**src/rtl/fifo_pkg.sv**
```systemverilog
// Shared FIFO package: default geometry and pointer type for the read-side FIFO.
package fifo_pkg;

    localparam int FIFO_ADDRBIT = 5;
    localparam int FIFO_DEPTH   = 32;
    localparam int DATA_WIDTH   = 12;

    typedef logic [FIFO_ADDRBIT:0] fifo_ptr_t;

endpackage

```
**src/rtl/fifo_ptr_cnt.sv**
```systemverilog
// Wrap-bit pointer register: ADDRBIT+1 bits, synchronous clear beats increment.
module fifo_ptr_cnt
    import fifo_pkg::*;
#(
    parameter int ADDRBIT = FIFO_ADDRBIT
) (
    input  logic             clk,
    input  logic             rst_n,
    input  logic             clr,
    input  logic             inc,
    output logic [ADDRBIT:0] ptr
);

    logic [ADDRBIT:0] ptr_q, ptr_d;

    // All-ones wraps to zero naturally and the extra MSB toggles.
    always_comb begin
        ptr_d = ptr_q;
        if (clr)
            ptr_d = '0;
        else if (inc)
            ptr_d = ptr_q + 1'b1;
    end

    always_ff @(posedge clk or negedge rst_n) begin
        if (!rst_n)
            ptr_q <= '0;
        else
            ptr_q <= ptr_d;
    end

    assign ptr = ptr_q;

endmodule

```
**src/rtl/fifo_ptr_ctrl.sv**
```systemverilog
// Read-side FIFO pointer/flag controller. Optional almost_full/almost_empty
// watermarks are built when FIFO_PTR_CTRL_WATERMARK_EN is defined.
module fifo_ptr_ctrl
    import fifo_pkg::*;
#(
    parameter int ADDRBIT    = FIFO_ADDRBIT,
    parameter int FIFO_DEPTH = fifo_pkg::FIFO_DEPTH,
    parameter int AFULL_TH   = 28,
    parameter int AEMPTY_TH  = 4
) (
    input  logic               clk,
    input  logic               rst_n,
    input  logic               fifo_en,
    input  logic               flush,
    input  logic               push,
    input  logic               pop,
    input  logic               clr_err,
    output logic               write_en,
    output logic               read_en,
    output logic [ADDRBIT-1:0] wraddr,
    output logic [ADDRBIT-1:0] rdaddr,
    output logic               fifofull,
    output logic               notempty,
    output logic [ADDRBIT:0]   count,
    output logic               overflow,
    output logic               underflow,
    output logic               almost_full,
    output logic               almost_empty
);

    if (FIFO_DEPTH != (1 << ADDRBIT)) begin : g_depth_chk
        $error("fifo_ptr_ctrl: FIFO_DEPTH must equal 2**ADDRBIT");
    end
    if (AFULL_TH > FIFO_DEPTH || AEMPTY_TH > FIFO_DEPTH) begin : g_th_chk
        $error("fifo_ptr_ctrl: watermark thresholds exceed FIFO_DEPTH");
    end

    logic [ADDRBIT:0] wr_ptr, rd_ptr;
    logic             overflow_q, overflow_d;
    logic             underflow_q, underflow_d;
    logic             ovf_set, udf_set;

    fifo_ptr_cnt #(.ADDRBIT(ADDRBIT)) u_wr_ptr (
        .clk   (clk),
        .rst_n (rst_n),
        .clr   (flush),
        .inc   (write_en),
        .ptr   (wr_ptr)
    );

    fifo_ptr_cnt #(.ADDRBIT(ADDRBIT)) u_rd_ptr (
        .clk   (clk),
        .rst_n (rst_n),
        .clr   (flush),
        .inc   (read_en),
        .ptr   (rd_ptr)
    );

    assign fifofull = (wr_ptr[ADDRBIT] != rd_ptr[ADDRBIT]) &&
                      (wr_ptr[ADDRBIT-1:0] == rd_ptr[ADDRBIT-1:0]);
    assign notempty = (wr_ptr != rd_ptr);
    assign count    = wr_ptr - rd_ptr;
    assign wraddr   = wr_ptr[ADDRBIT-1:0];
    assign rdaddr   = rd_ptr[ADDRBIT-1:0];

    // Flush squashes the memory strobes but not error detection.
    assign write_en = fifo_en & push & ~fifofull & ~flush;
    assign read_en  = fifo_en & pop & notempty & ~flush;
    assign ovf_set  = fifo_en & push & fifofull;
    assign udf_set  = fifo_en & pop & ~notempty;

    always_comb begin
        overflow_d  = ovf_set | (overflow_q & ~clr_err);
        underflow_d = udf_set | (underflow_q & ~clr_err);
    end

    always_ff @(posedge clk or negedge rst_n) begin
        if (!rst_n) begin
            overflow_q  <= 1'b0;
            underflow_q <= 1'b0;
        end else begin
            overflow_q  <= overflow_d;
            underflow_q <= underflow_d;
        end
    end

    assign overflow  = overflow_q;
    assign underflow = underflow_q;

`ifdef FIFO_PTR_CTRL_WATERMARK_EN
    localparam logic [ADDRBIT:0] AFULL_V  = AFULL_TH[ADDRBIT:0];
    localparam logic [ADDRBIT:0] AEMPTY_V = AEMPTY_TH[ADDRBIT:0];
    assign almost_full  = (count >= AFULL_V);
    assign almost_empty = (count <= AEMPTY_V);
`else
    assign almost_full  = 1'b0;
    assign almost_empty = 1'b0;
`endif

endmodule

```
**config.mk**
```make
export PLATFORM = asap7
export DESIGN_NAME = fifo_ptr_ctrl
export DESIGN_NICKNAME = d
export VERILOG_FILES = /design/src/rtl/fifo_pkg.sv /design/src/rtl/fifo_ptr_cnt.sv /design/src/rtl/fifo_ptr_ctrl.sv
export SDC_FILE = /design/constraint.sdc
export NUM_CORES = 1
export LEC_CHECK = 0
export ABC_AREA = 1
export BUFFER_PORTS_ARGS = -buffer_cell BUFx2_ASAP7_75t_R
export CORE_MARGIN = 1
export CORE_UTILIZATION = 50
export CORNER = TC
export CTS_BUF_LIST = BUFx8_ASAP7_75t_R BUFx16f_ASAP7_75t_R
export CTS_CLUSTER_SIZE = 8
export DETAILED_ROUTE_END_ITERATION = 6
export PLACE_DENSITY = 0.77
export SLEW_MARGIN = 20
export SYNTH_ARGS = -nofsm -noshare
export SYNTH_HDL_FRONTEND = slang
export SYNTH_SLANG_ARGS = --single-unit
```
**constraint.sdc**
```tcl
# times in ps, capacitances in fF
create_clock -name clk -period 290 [get_ports clk]
set_clock_uncertainty 5 [all_clocks]
set_input_delay 58 -clock clk [delete_from_list [all_inputs] [get_ports clk]]
set_output_delay 58 -clock clk [all_outputs]
set_load 2 [all_outputs]
```
After elaboration in Yosys (flattened, before gate mapping)

Index checks and enable logic that the tools add are counted.

Register bits: 14
Word-level logic and storage cells: 33

$add $sub $neg: 3
Equality and inequality tests: 3
Mux-type cells: 4
Bitwise logic cells: 16
Reduce and logical (&&, ||, !) cells: 3

Operators by type and width:

| cell                                                          | count |
|---|---|
| 6-bit 2-to-1 mux                                              | 4 |
| 6-bit by 1-bit adder with 6-bit output, second input constant | 2 |
| 1-bit AND                                                     | 10 |
| 6-bit != test                                                 | 1 |
| 6-bit subtractor                                              | 1 |
| 5-bit == test                                                 | 1 |
| 1-bit inverter                                                | 4 |
| 2-bit nonzero test                                            | 2 |
| 1-bit OR                                                      | 2 |
| 1-bit logical AND                                             | 1 |
| 1-bit != test                                                 | 1 |

Depth between registers and ports, before layout

Gate-level depths: netlist (run 1).

Depth after elaboration: 7
Depth in mapped cells: 8
Mapped depth without buffers: 7

Modules after synthesis

Synthesis (run 1) repeated with hierarchy kept, for this count alone.

Cell total of the unflattened synthesis: 134
Area total of the unflattened synthesis: 17.321 um^2

Modules (own cells, without submodules):

| module        | instances | cells each | area each (um^2) |
|---|---|---|---|
| fifo_ptr_cnt  | 2         | 37         | 5.395 |
| fifo_ptr_ctrl | 1         | 60         | 6.532 |

Worst setup path after synthesis (run 1)

OpenSTA, ideal clock, no wires.

Path type: register to output
From: reg u_rd_ptr.ptr_q[4] (netlist: u_rd_ptr.ptr[4])
To: out read_en
Arrival time: 233.3 ps
Path slack: -6.3 ps
Cell stages (with the launch flop): 6
Path through: DFFASRHQNx1 > XOR2x2 > NOR2x1 > NAND3x2 > OAI21x1 > NOR2x1

Cells in the longest elaborated chain, start to end: 3

Ends and longest elaborated chain:

| element                 | RTL line            | text |
|---|---|---|
| from (decl)             | fifo_ptr_cnt.sv:14  | `logic [ADDRBIT:0] ptr_q, ptr_d;` |
| from (signal assigned)  | fifo_ptr_cnt.sv:29  | `ptr_q <= ptr_d;` |
| 6-bit != test           | fifo_ptr_ctrl.sv:61 | `assign notempty = (wr_ptr != rd_ptr);` |
| 1-bit AND (2 in series) | fifo_ptr_ctrl.sv:68 | `assign read_en = fifo_en & pop & notempty & ~flush;` |
| to (decl)               | fifo_ptr_ctrl.sv:19 | `output logic read_en,` |

No other way between the ends.

Final worst setup path (run 1)

From: reg u_wr_ptr.ptr_q[0] (netlist: u_wr_ptr.ptr[0])
To: out read_en

Cells in the longest elaborated chain, start to end: 3

Ends and longest elaborated chain:

| element                 | RTL line |
|---|---|
| from (decl)             | fifo_ptr_cnt.sv:14 |
| from (signal assigned)  | fifo_ptr_cnt.sv:29 |
| 6-bit != test           | fifo_ptr_ctrl.sv:61 |
| 1-bit AND (2 in series) | fifo_ptr_ctrl.sv:68 |

No other way between the ends.

==> impl_metrics.yaml, run 1 <==
setup_path:
  crit_chain: "BUFx3 -> XOR2x2 -> NOR2x2 -> NAND3x2 -> OAI21x1 -> NOR2x1 -> BUFx3"
  slowest_stage: "DFFASRHQNx1"
  r2r_end: "u_rd_ptr.ptr[5]"
  critPathKind: "flop to output port"
  startpoint_type: "flop"
  reg2reg_depth: 10
  cp.buffers_inverters: 2
  arrival_ps: 263
  cp_slowest_stage_delay_ps: 64
  end_kind: "output port"
  reg2reg_slack_ps: 8
  critPathMaxFanout: 3
  required_ps: 227
  cpLargestDelayFamily: "flip-flops"
  crit_top_cell: "BUFx3"
  reg2reg_from: "u_wr_ptr.ptr[0]"
clock_tree:
  clk_latency_ps: 43
  clk_pin_slew_ps: 13
  clock-sinks: 14
  htreeDepth: 1
  tritoncts: "built"
  clock-root-buffer: "BUFx8"
  cts_made_buffers: 3
  holdBufCountCts: 0
  cts_buffer_depth: 2
drt:
  drc: 0
  ant_nets: 0
  vias: 1460
  drt_iter0_drc: 16
  routed_wl_um: 389
  dr_wl_m3_um: 202
  vias_per_cell: 5.573
  wl_m2_um: 138
  firstDrtPassIters: 2
  avgRoutedWirePerCell_um: 1.485
  m4_length_um: 29
min_path:
  min_path_type: "input pin to async pin"
final_layout:
  final_util_pct: 69.49
  diodes: 0
  area_growth_pct: 33.95
  drive_above_1_share_pct: 47.22
  final_nets: 226
  final_cells: 262
placed_design:
  gp_congestion: 0.4907
  port_buffers: 28
  placed_cells: 245
  dpl.hpwl_um: 315.1
global_route:
  grt_use_total_pct: 7.243
  first_global_vias: 1478
  grt_max_degree: 15
  grt_pass1_wl_um: 644
  grt-ovfl-total: 0
sta:
  fin_crit_sh_pct: 112.5
  timing.final.crit_period_ps: 326.1
  slew_violations: 0
  timing.fmax_mhz: 3066
  finalWorstSetupSlack_ps: -36.15
  max_slew_margin_pct: 80.21
  setup_viol: 8
  tightestPinTransition_ps: 63.34
  hold_viol: 0
  rsz0062_at_grt: "true"
pwr:
  ir_worst_vdd_uv: 8003
  p_int_uw: 318.3
  leakage_nw: 23.31
  cellPowerDensity_nw_per_um2: 20240
  swShare_pct: 42.31
  seq_power_share_pct: 12.3
  clockPowerShare_pct: 9.7
  power_uw: 551.8
  comb_power_share_pct: 78.0
  p_sw_uw: 233.5
logic_synthesis:
  synth.avg_cell_area_um2: 0.1305
  synth.cell_area_um2: 20.35
  yosysWarningCount: 1
  yosysUniqueCellTypes: 26
  ys_seq_area_share_pct: 26.07
  ys_seq_elements: 14
  synth_cells: 156
floorplanning:
  die_y_um: 8.380
  core_region_area_um2: 39.23
  row_count: 23
  die_area_um2: 70.22
  die_w_um: 8.380
  initial_core_util_pct: 51.88
  ioPinCount: 31
run:
  maxCapViolations: 0
status:
  violations: "negative setup slack"
  outcome: "finished, violations left"
==> per-stage QoR <==
stage	TNS (ps)	instance area (um^2)	hold WS [ps]	setup slack, ps
global placement	0	24.71	52.35	8.041
floorplan	-1.483	21.02	31.84	-1.254
detailed placement	0	24.71	52.36	4.328
CTS	-228.8	26.38	15.87	-38.19
global route	-269.1	27.26	17.16	-45.71
finish	-200.9	27.26	14.98	-36.15
==> state kept, by name, summed over array words and instances, names as in the netlist <==
name	flops
underflow	1
u_wr_ptr.ptr	6
u_rd_ptr.ptr	6
overflow	1
==> cell type report <==
class	instances	area, um^2
tap	46	1.341
timing repair buffer	61	5.453
multi-input combinational	101	12.87
tie	16	0.6998
inverter	21	1.064
sequential	14	5.307
fill	198	11.97
clock buffer	3	0.5249
==> cell families (layout without fill, tap and decap cells) <==
family	Yosys count	after routing	synth area share (%)
buf+inv	39	85	12.03
compound gates	29	29	16.69
fa+ha+maj	2	2	1.648
flops	14	14	26.07
other cells	2	16	0.4298
xor+xnor	16	16	12.61
simple gates	54	54	30.52
==> power groups by stage <==
stage / Combinational [mW] / Sequential, mW / Clock [mW]
4_1_cts: 0.398 / 0.0674 / 0.0537
6_report: 0.430 / 0.0679 / 0.0538
3_3_place_gp: 0.340 / 0.0682 / 0
5_1_grt: 0.447 / 0.0688 / 0.0551
2_1_floorplan: 0.264 / 0.0679 / 0
3_5_place_dp: 0.345 / 0.0686 / 0
==> synthesized netlist by cell type, drive strengths merged <==
| cell | n | area (um^2) |
|---|---|---|
| OAI22 | 2 | 0.2916 |
| AO21 | 4 | 0.3499 |
| NAND2 | 12 | 1.050 |
| BUF | 18 | 1.414 |
| DFFASRHQN | 14 | 5.307 |
| AND3 | 2 | 0.1750 |
| AOI21 | 8 | 0.9331 |
| MAJ | 1 | 0.1312 |
| NOR3 | 4 | 0.6415 |
| NAND3 | 13 | 2.216 |
| TIEHI | 1 | 0.04374 |
| NOR2 | 20 | 1.866 |
| AND2 | 3 | 0.2624 |
| XOR2 | 11 | 1.764 |
| AOI22 | 2 | 0.2916 |
| AO22 | 1 | 0.1312 |
| OAI21 | 12 | 1.400 |
| TIELO | 1 | 0.04374 |
| INV | 21 | 1.035 |
| XNOR2 | 5 | 0.8019 |
| FA | 1 | 0.2041 |
==> layer usage <==
layer	GRT usage (%)	vias to the layer above	part of all wire, %
M2	15.45	796	35
M3	15.56	64	52
M4	1.561	19	7.5
M1	-	581	-
M6	0	0	0
M7	0	-	0
M5	2.647	0	4.9
==> layout by cell type (no fill, tap or decap) <==
| cell type | count |
|---|---|
| NOR2x2 | 5 |
| OAI21x1 | 12 |
| DFFASRHQNx1 | 14 |
| NAND2x1 | 11 |
| NAND3x2 | 2 |
| AOI21x1 | 8 |
| OAI22x1 | 2 |
| NAND3x1 | 11 |
| TIEHIx1 | 14 |
| AO22x1 | 1 |
| BUFx3 | 34 |
| XNOR2x2 | 5 |
| AO21x1 | 4 |
| TIELOx1 | 2 |
| FAx1 | 1 |
| MAJx2 | 1 |
| NAND2x2 | 1 |
| AND2x2 | 3 |
| INVx1 | 11 |
| BUFx2 | 20 |
| NOR3x1 | 4 |
| AOI22x1 | 2 |
| INVx2 | 10 |
| NOR2x1 | 15 |
| BUFx6f | 7 |
| BUFx8 | 3 |
| XOR2x2 | 11 |
| AND3x1 | 2 |
==> timing repair <==
| action | CTS | global route |
|---|---|---|
| pin swaps | 6 | 14 |
| setup buffers | 10 | 6 |
| resized for setup | 9 | 9 |
| endpoints found under the setup margin | 8 | 20 |
==> how the worst max path moves through the flow <==
stage	start	endpoint	slack [ps]	depth (start not counted)
floorplan	u_wr_ptr.ptr[1]	read_en	-1	5
global placement	u_wr_ptr.ptr[0]	count[4]	8	7
detailed placement	u_wr_ptr.ptr[0]	count[4]	4	7
CTS	u_wr_ptr.ptr[0]	read_en	-38	7
global route	u_wr_ptr.ptr[0]	read_en	-46	7
finish	u_wr_ptr.ptr[0]	read_en	-36	7
(Power assumes the default switching activity.)
==> inputs of run 2 (changes only) <==
--- a/config.mk
+++ b/config.mk
@@ -6,6 +6,7 @@
 export NUM_CORES = 1
 export LEC_CHECK = 0
 export ABC_AREA = 1
+export ABC_CLOCK_PERIOD_IN_PS = 290
 export BUFFER_PORTS_ARGS = -buffer_cell BUFx2_ASAP7_75t_R
 export CORE_MARGIN = 1
 export CORE_UTILIZATION = 50
@@ -14,6 +15,7 @@
 export CTS_CLUSTER_SIZE = 8
 export DETAILED_ROUTE_END_ITERATION = 6
 export PLACE_DENSITY = 0.77
+export SKIP_CTS_REPAIR_TIMING = 1
 export SLEW_MARGIN = 20
 export SYNTH_ARGS = -nofsm -noshare
 export SYNTH_HDL_FRONTEND = slang
==> run 2 against run 1 <==
  * The flow still finishes with violations (negative setup slack)
  * Final area decreased by 5.3%
  * Clock-buffer cell count unchanged
  * Power decreased by 7.6%
  * Die area unchanged
==> impl_metrics.yaml, run 2 (same netlist as run 1, synthesis figures left out) <==
setup_path:
  end_kind: "output port"
  reg2reg_from: "u_rd_ptr.ptr[0]"
  startpoint_type: "flop"
  critPathKind: "flop to output port"
  reg2reg_depth: 8
  crit_start: "u_wr_ptr.ptr[0]"
  critPathMaxFanout: 3
  crit_path_end: "count[4]"
  reg2reg_slack_ps: 1
  arrival_ps: 267
  required_ps: 227
  r2r_end: "u_rd_ptr.ptr[5]"
drt:
  drt_iter0_drc: 15
  routed_wl_um: 364
  dr_wl_m3_um: 184
  firstDrtPassIters: 3
  vias_per_cell: 5.584
  drc: 0
  avgRoutedWirePerCell_um: 1.456
  wl_m2_um: 136
  ant_nets: 0
  vias: 1396
  m4_length_um: 25
sta:
  slew_violations: 0
  max_slew_margin_pct: 77.25
  hold_viol: 0
  timing.fmax_mhz: 3030
  finalWorstSetupSlack_ps: -40.04
  tightestPinTransition_ps: 72.79
  tns_ps: -223.7
  whs_ps: 15.07
  rsz0062_at_grt: "true"
  fin_crit_sh_pct: 113.8
  timing.final.crit_period_ps: 330.0
  setup_viol: 8
placed_design:
  placed_cells: 245
  dpl.hpwl_um: 315.1
  port_buffers: 28
  gp_congestion: 0.4907
final_layout:
  drive_above_1_share_pct: 42.16
  final_common_cell: "BUFx3"
  area_growth_pct: 26.86
  final_util_pct: 65.81
  mostFrequentLayoutCells: "BUFx3 (25), BUFx2 (20), NOR2x1 (16), DFFASRHQNx1 (14), TIEHIx1 (14)"
  final_cells: 250
  diodes: 0
  final_nets: 214
global_route:
  grt_max_degree: 15
  grt_pass1_wl_um: 611
  grt-ovfl-total: 0
  first_global_vias: 1414
  grt_use_total_pct: 6.861
floorplanning:
  die_w_um: 8.380
  die_area_um2: 70.22
  die_y_um: 8.380
  row_count: 23
  initial_core_util_pct: 51.88
  core_region_area_um2: 39.23
  ioPinCount: 31
min_path:
  min_path_type: "input pin to async pin"
clock_tree:
  tritoncts: "built"
  clk_latency_ps: 43
  clock-sinks: 14
  htreeDepth: 1
  cts_buffer_depth: 2
  clock-root-buffer: "BUFx8"
  clk_pin_slew_ps: 13
  cts_made_buffers: 3
pwr:
  ir_worst_vdd_uv: 7652
  cellPowerDensity_nw_per_um2: 19740
  comb_power_share_pct: 76.1
  clockPowerShare_pct: 10.5
  p_int_uw: 289.7
  swShare_pct: 43.16
  p_sw_uw: 219.9
  seq_power_share_pct: 13.4
  leakage_nw: 21.09
  power_uw: 509.6
status:
  outcome: "finished, violations left"
  violations: "negative setup slack"
run:
  maxCapViolations: 0
run 2: changes by cell type in the layout (fill, tap and decap cells not counted), sizes merged:
cell	change
BUF	-12
run 2: critical path: stages, from the launching register on:
cell	delay, ps
DFFASRHQNx1	70
INVx2	19
NOR2x2	15
FAx1	29
AND2x2	27
OAI22x1	12
XOR2x2	35
BUFx6f	16
run 2: final cells by class:
| cell class | instances | area [um^2] |
|---|---|---|
| fill | 208 | 13.41 |
| multi-input combinational | 101 | 12.68 |
| sequential | 14 | 5.307 |
| timing repair buffer | 49 | 4.228 |
| tap | 46 | 1.341 |
| inverter | 21 | 1.035 |
| tie | 16 | 0.6998 |
| clock buffer | 3 | 0.5249 |
run 2: power groups by stage:
stage	Sequential (mW)	Combinational (mW)	Clock, mW
6_report	0.0683	0.388	0.0537
5_1_grt	0.0692	0.405	0.0551
4_1_cts	0.0677	0.345	0.0537
3_5_place_dp	0.0686	0.345	0
3_3_place_gp	0.0682	0.340	0
2_1_floorplan	0.0679	0.264	0
run 2: per-stage QoR:
stage	area, um^2	worst slack [ps]
global route	25.82	-48.18
finish	25.82	-40.04
global placement	24.71	8.041
CTS	25.24	-43.07
detailed placement	24.71	4.328
floorplan	21.02	-1.254
run 2: per-layer routing:
metal  global-route usage, %  share of wire, %
M2                     14.95                37
M3                     14.35                51
M4                     1.501               6.9
M5                     2.647               5.2
M6                         0                 0
M7                         0                 0
run 2: how the worst min path moves through the flow:
stage          startpoint         endpoint  slack (ps)  cells past startpoint
2_1_floorplan       rst_n         overflow          32                      0
3_3_place_gp    underflow        underflow          52                      1
3_5_place_dp    underflow        underflow          52                      1
4_1_cts             rst_n  u_wr_ptr.ptr[4]          16                      1
5_1_grt             rst_n  u_wr_ptr.ptr[4]          17                      1
6_report            rst_n  u_wr_ptr.ptr[5]          15                      1
==> inputs of run 3 (changes only) <==
--- a/config.mk
+++ b/config.mk
@@ -6,15 +6,14 @@
 export NUM_CORES = 1
 export LEC_CHECK = 0
 export ABC_AREA = 1
-export ABC_CLOCK_PERIOD_IN_PS = 290
+export ABC_CLOCK_PERIOD_IN_PS = 380
 export BUFFER_PORTS_ARGS = -buffer_cell BUFx2_ASAP7_75t_R
-export CORE_MARGIN = 1
+export CORE_MARGIN = 1.5
 export CORE_UTILIZATION = 50
 export CORNER = TC
 export CTS_BUF_LIST = BUFx8_ASAP7_75t_R BUFx16f_ASAP7_75t_R
-export CTS_CLUSTER_SIZE = 8
 export DETAILED_ROUTE_END_ITERATION = 6
-export PLACE_DENSITY = 0.77
+export PLACE_DENSITY = 0.74
 export SKIP_CTS_REPAIR_TIMING = 1
 export SLEW_MARGIN = 20
 export SYNTH_ARGS = -nofsm -noshare
==> constraint.sdc (replaced) <==
# times in ps, capacitances in fF
create_clock -name clk -period 380 [get_ports clk]
set_clock_uncertainty 5 [all_clocks]
set_input_delay 76 -clock clk [delete_from_list [all_inputs] [get_ports clk]]
set_output_delay 76 -clock clk [all_outputs]
set_load 2 [all_outputs]
==> run 3 against run 2 <==
  * The flow now finishes without violations
  * Core utilization fell by 4.2 points
  * Global-route usage fell by 1.5 points
  * Final cell count fell by 5.6%
  * Clock-buffer cell count rose by 1
  * Power fell by 32%
  * First-iteration DRC count rose by 80%
  * Critical endpoint is now notempty
==> impl_metrics.yaml, run 3 (same netlist as run 1, synthesis figures left out) <==
clock_tree:
  clk_latency_ps: 43
  cts_made_buffers: 3
  tritoncts: "built"
  htreeDepth: 1
  clock-root-buffer: "BUFx8"
  cts_buffer_depth: 2
  clock-sinks: 14
  clk_pin_slew_ps: 13
final_layout:
  final_nets: 199
  final_common_cell: "BUFx2"
  diodes: 0
  area_growth_pct: 18.69
  mostFrequentLayoutCells: "BUFx2 (28), NOR2x1 (18), DFFASRHQNx1 (14), TIEHIx1 (14), INVx1 (13)"
  drive_above_1_share_pct: 36.32
  final_util_pct: 61.58
sta:
  rsz0062_at_grt: "false"
  timing.fmax_mhz: 2735
  setup_viol: 0
  slew_violations: 0
  finalWorstSetupSlack_ps: 14.34
  hold_viol: 0
  timing.final.crit_period_ps: 365.7
  tightestPinTransition_ps: 99.33
  max_slew_margin_pct: 68.96
  tns_ps: 0
  fin_crit_sh_pct: 96.23
pwr:
  power_uw: 347.2
  ir_worst_vdd_uv: 5254
  leakage_nw: 17.87
  cellPowerDensity_nw_per_um2: 14370
global_route:
  first_global_vias: 1268
  grt-ovfl-total: 0
  grt_use_total_pct: 5.391
  grt_max_degree: 17
  grt_pass1_wl_um: 614
drt:
  wl_m2_um: 146
  m4_length_um: 25
  routed_wl_um: 364
  vias_per_cell: 5.644
  drt_iter0_drc: 27
  firstDrtPassIters: 2
  drc: 0
  dr_wl_m3_um: 177
  vias: 1332
  ant_nets: 0
  avgRoutedWirePerCell_um: 1.542
setup_path:
  required_ps: 299
  end_kind: "output port"
  startpoint_type: "flop"
  arrival_ps: 285
  critPathMaxFanout: 4
  reg2reg_slack_ps: 85
  critPathKind: "flop to output port"
floorplanning:
  core_region_area_um2: 39.23
  die_y_um: 9.380
  row_count: 23
  die_area_um2: 87.98
  die_w_um: 9.380
  ioPinCount: 31
  initial_core_util_pct: 51.88
placed_design:
  port_buffers: 28
  dpl.hpwl_um: 310
  gp_congestion: 0.4717
  post-place-ws_ps: 55.81
status:
  outcome: "completed"
min_path:
  min_path_type: "input pin to async pin"
run:
  maxCapViolations: 0
## run 3: report_power, final
part / internal (mW) / leakage, nW / total (mW) / switching, mW
clock network: 0.0355 / 0.955 / 0.0511 / 0.0156
registers: 0.0426 / 2.07 / 0.0542 / 0.0116
logic: 0.112 / 14.8 / 0.242 / 0.130
total: 0.190 / 17.9 / 0.347 / 0.157
## run 3: layout make-up
class	count	area, um^2
inverters	21	1.035
multi-input cells	101	12.51
well taps	46	1.341
clock buffers	4	0.6998
tie cells	16	0.6998
fillers	229	15.08
flip-flops and latches	14	5.307
repair buffers	34	2.566
## run 3: routing by layer
| layer | up-vias | share of wire, % | global-route usage, % |
|---|---|---|---|
| M1 | 529 | - | - |
| M2 | 728 | 40 | 11.87 |
| M3 | 58 | 49 | 10.64 |
| M4 | 17 | 6.9 | 1.444 |
| M5 | 0 | 3.8 | 2.222 |
| M6 | 0 | 0 | 0 |
| M7 | - | 0 | 0 |
## run 3: worst max-delay path, stage by stage, from the launching register on
cell and delay (ps):
DFFASRHQNx1 80, XOR2x2 47, NOR2x1 25, NAND2x1 26, NOR2x2 18, NAND2x1 18, BUFx2 26
## run 3: final timing paths
| check | startpoint | depth (start not counted) | end |
|---|---|---|---|
| setup / recovery | u_rd_ptr.ptr[4] | 6 | notempty |
| min in group clk | clr_err | 2 | underflow |
| setup reg to reg | u_rd_ptr.ptr[4] | 7 | u_rd_ptr.ptr[1] |
| hold reg to reg | underflow | 1 | underflow |
| max in group asynchronous | rst_n | 1 | underflow |
| hold / removal | rst_n | 1 | u_wr_ptr.ptr[0] |
## run 3: through the flow
stage / hold slack (ps) / cells / instance area (um^2)
finish: 32.53 / 236 / 24.16
global route: 32.41 / 236 / 24.16
CTS: 33.31 / 235 / 24.07
detailed placement: 53.51 / 231 / 23.37
global placement: 52.11 / 231 / 23.37
floorplan: 49.84 / 170 / 20.97
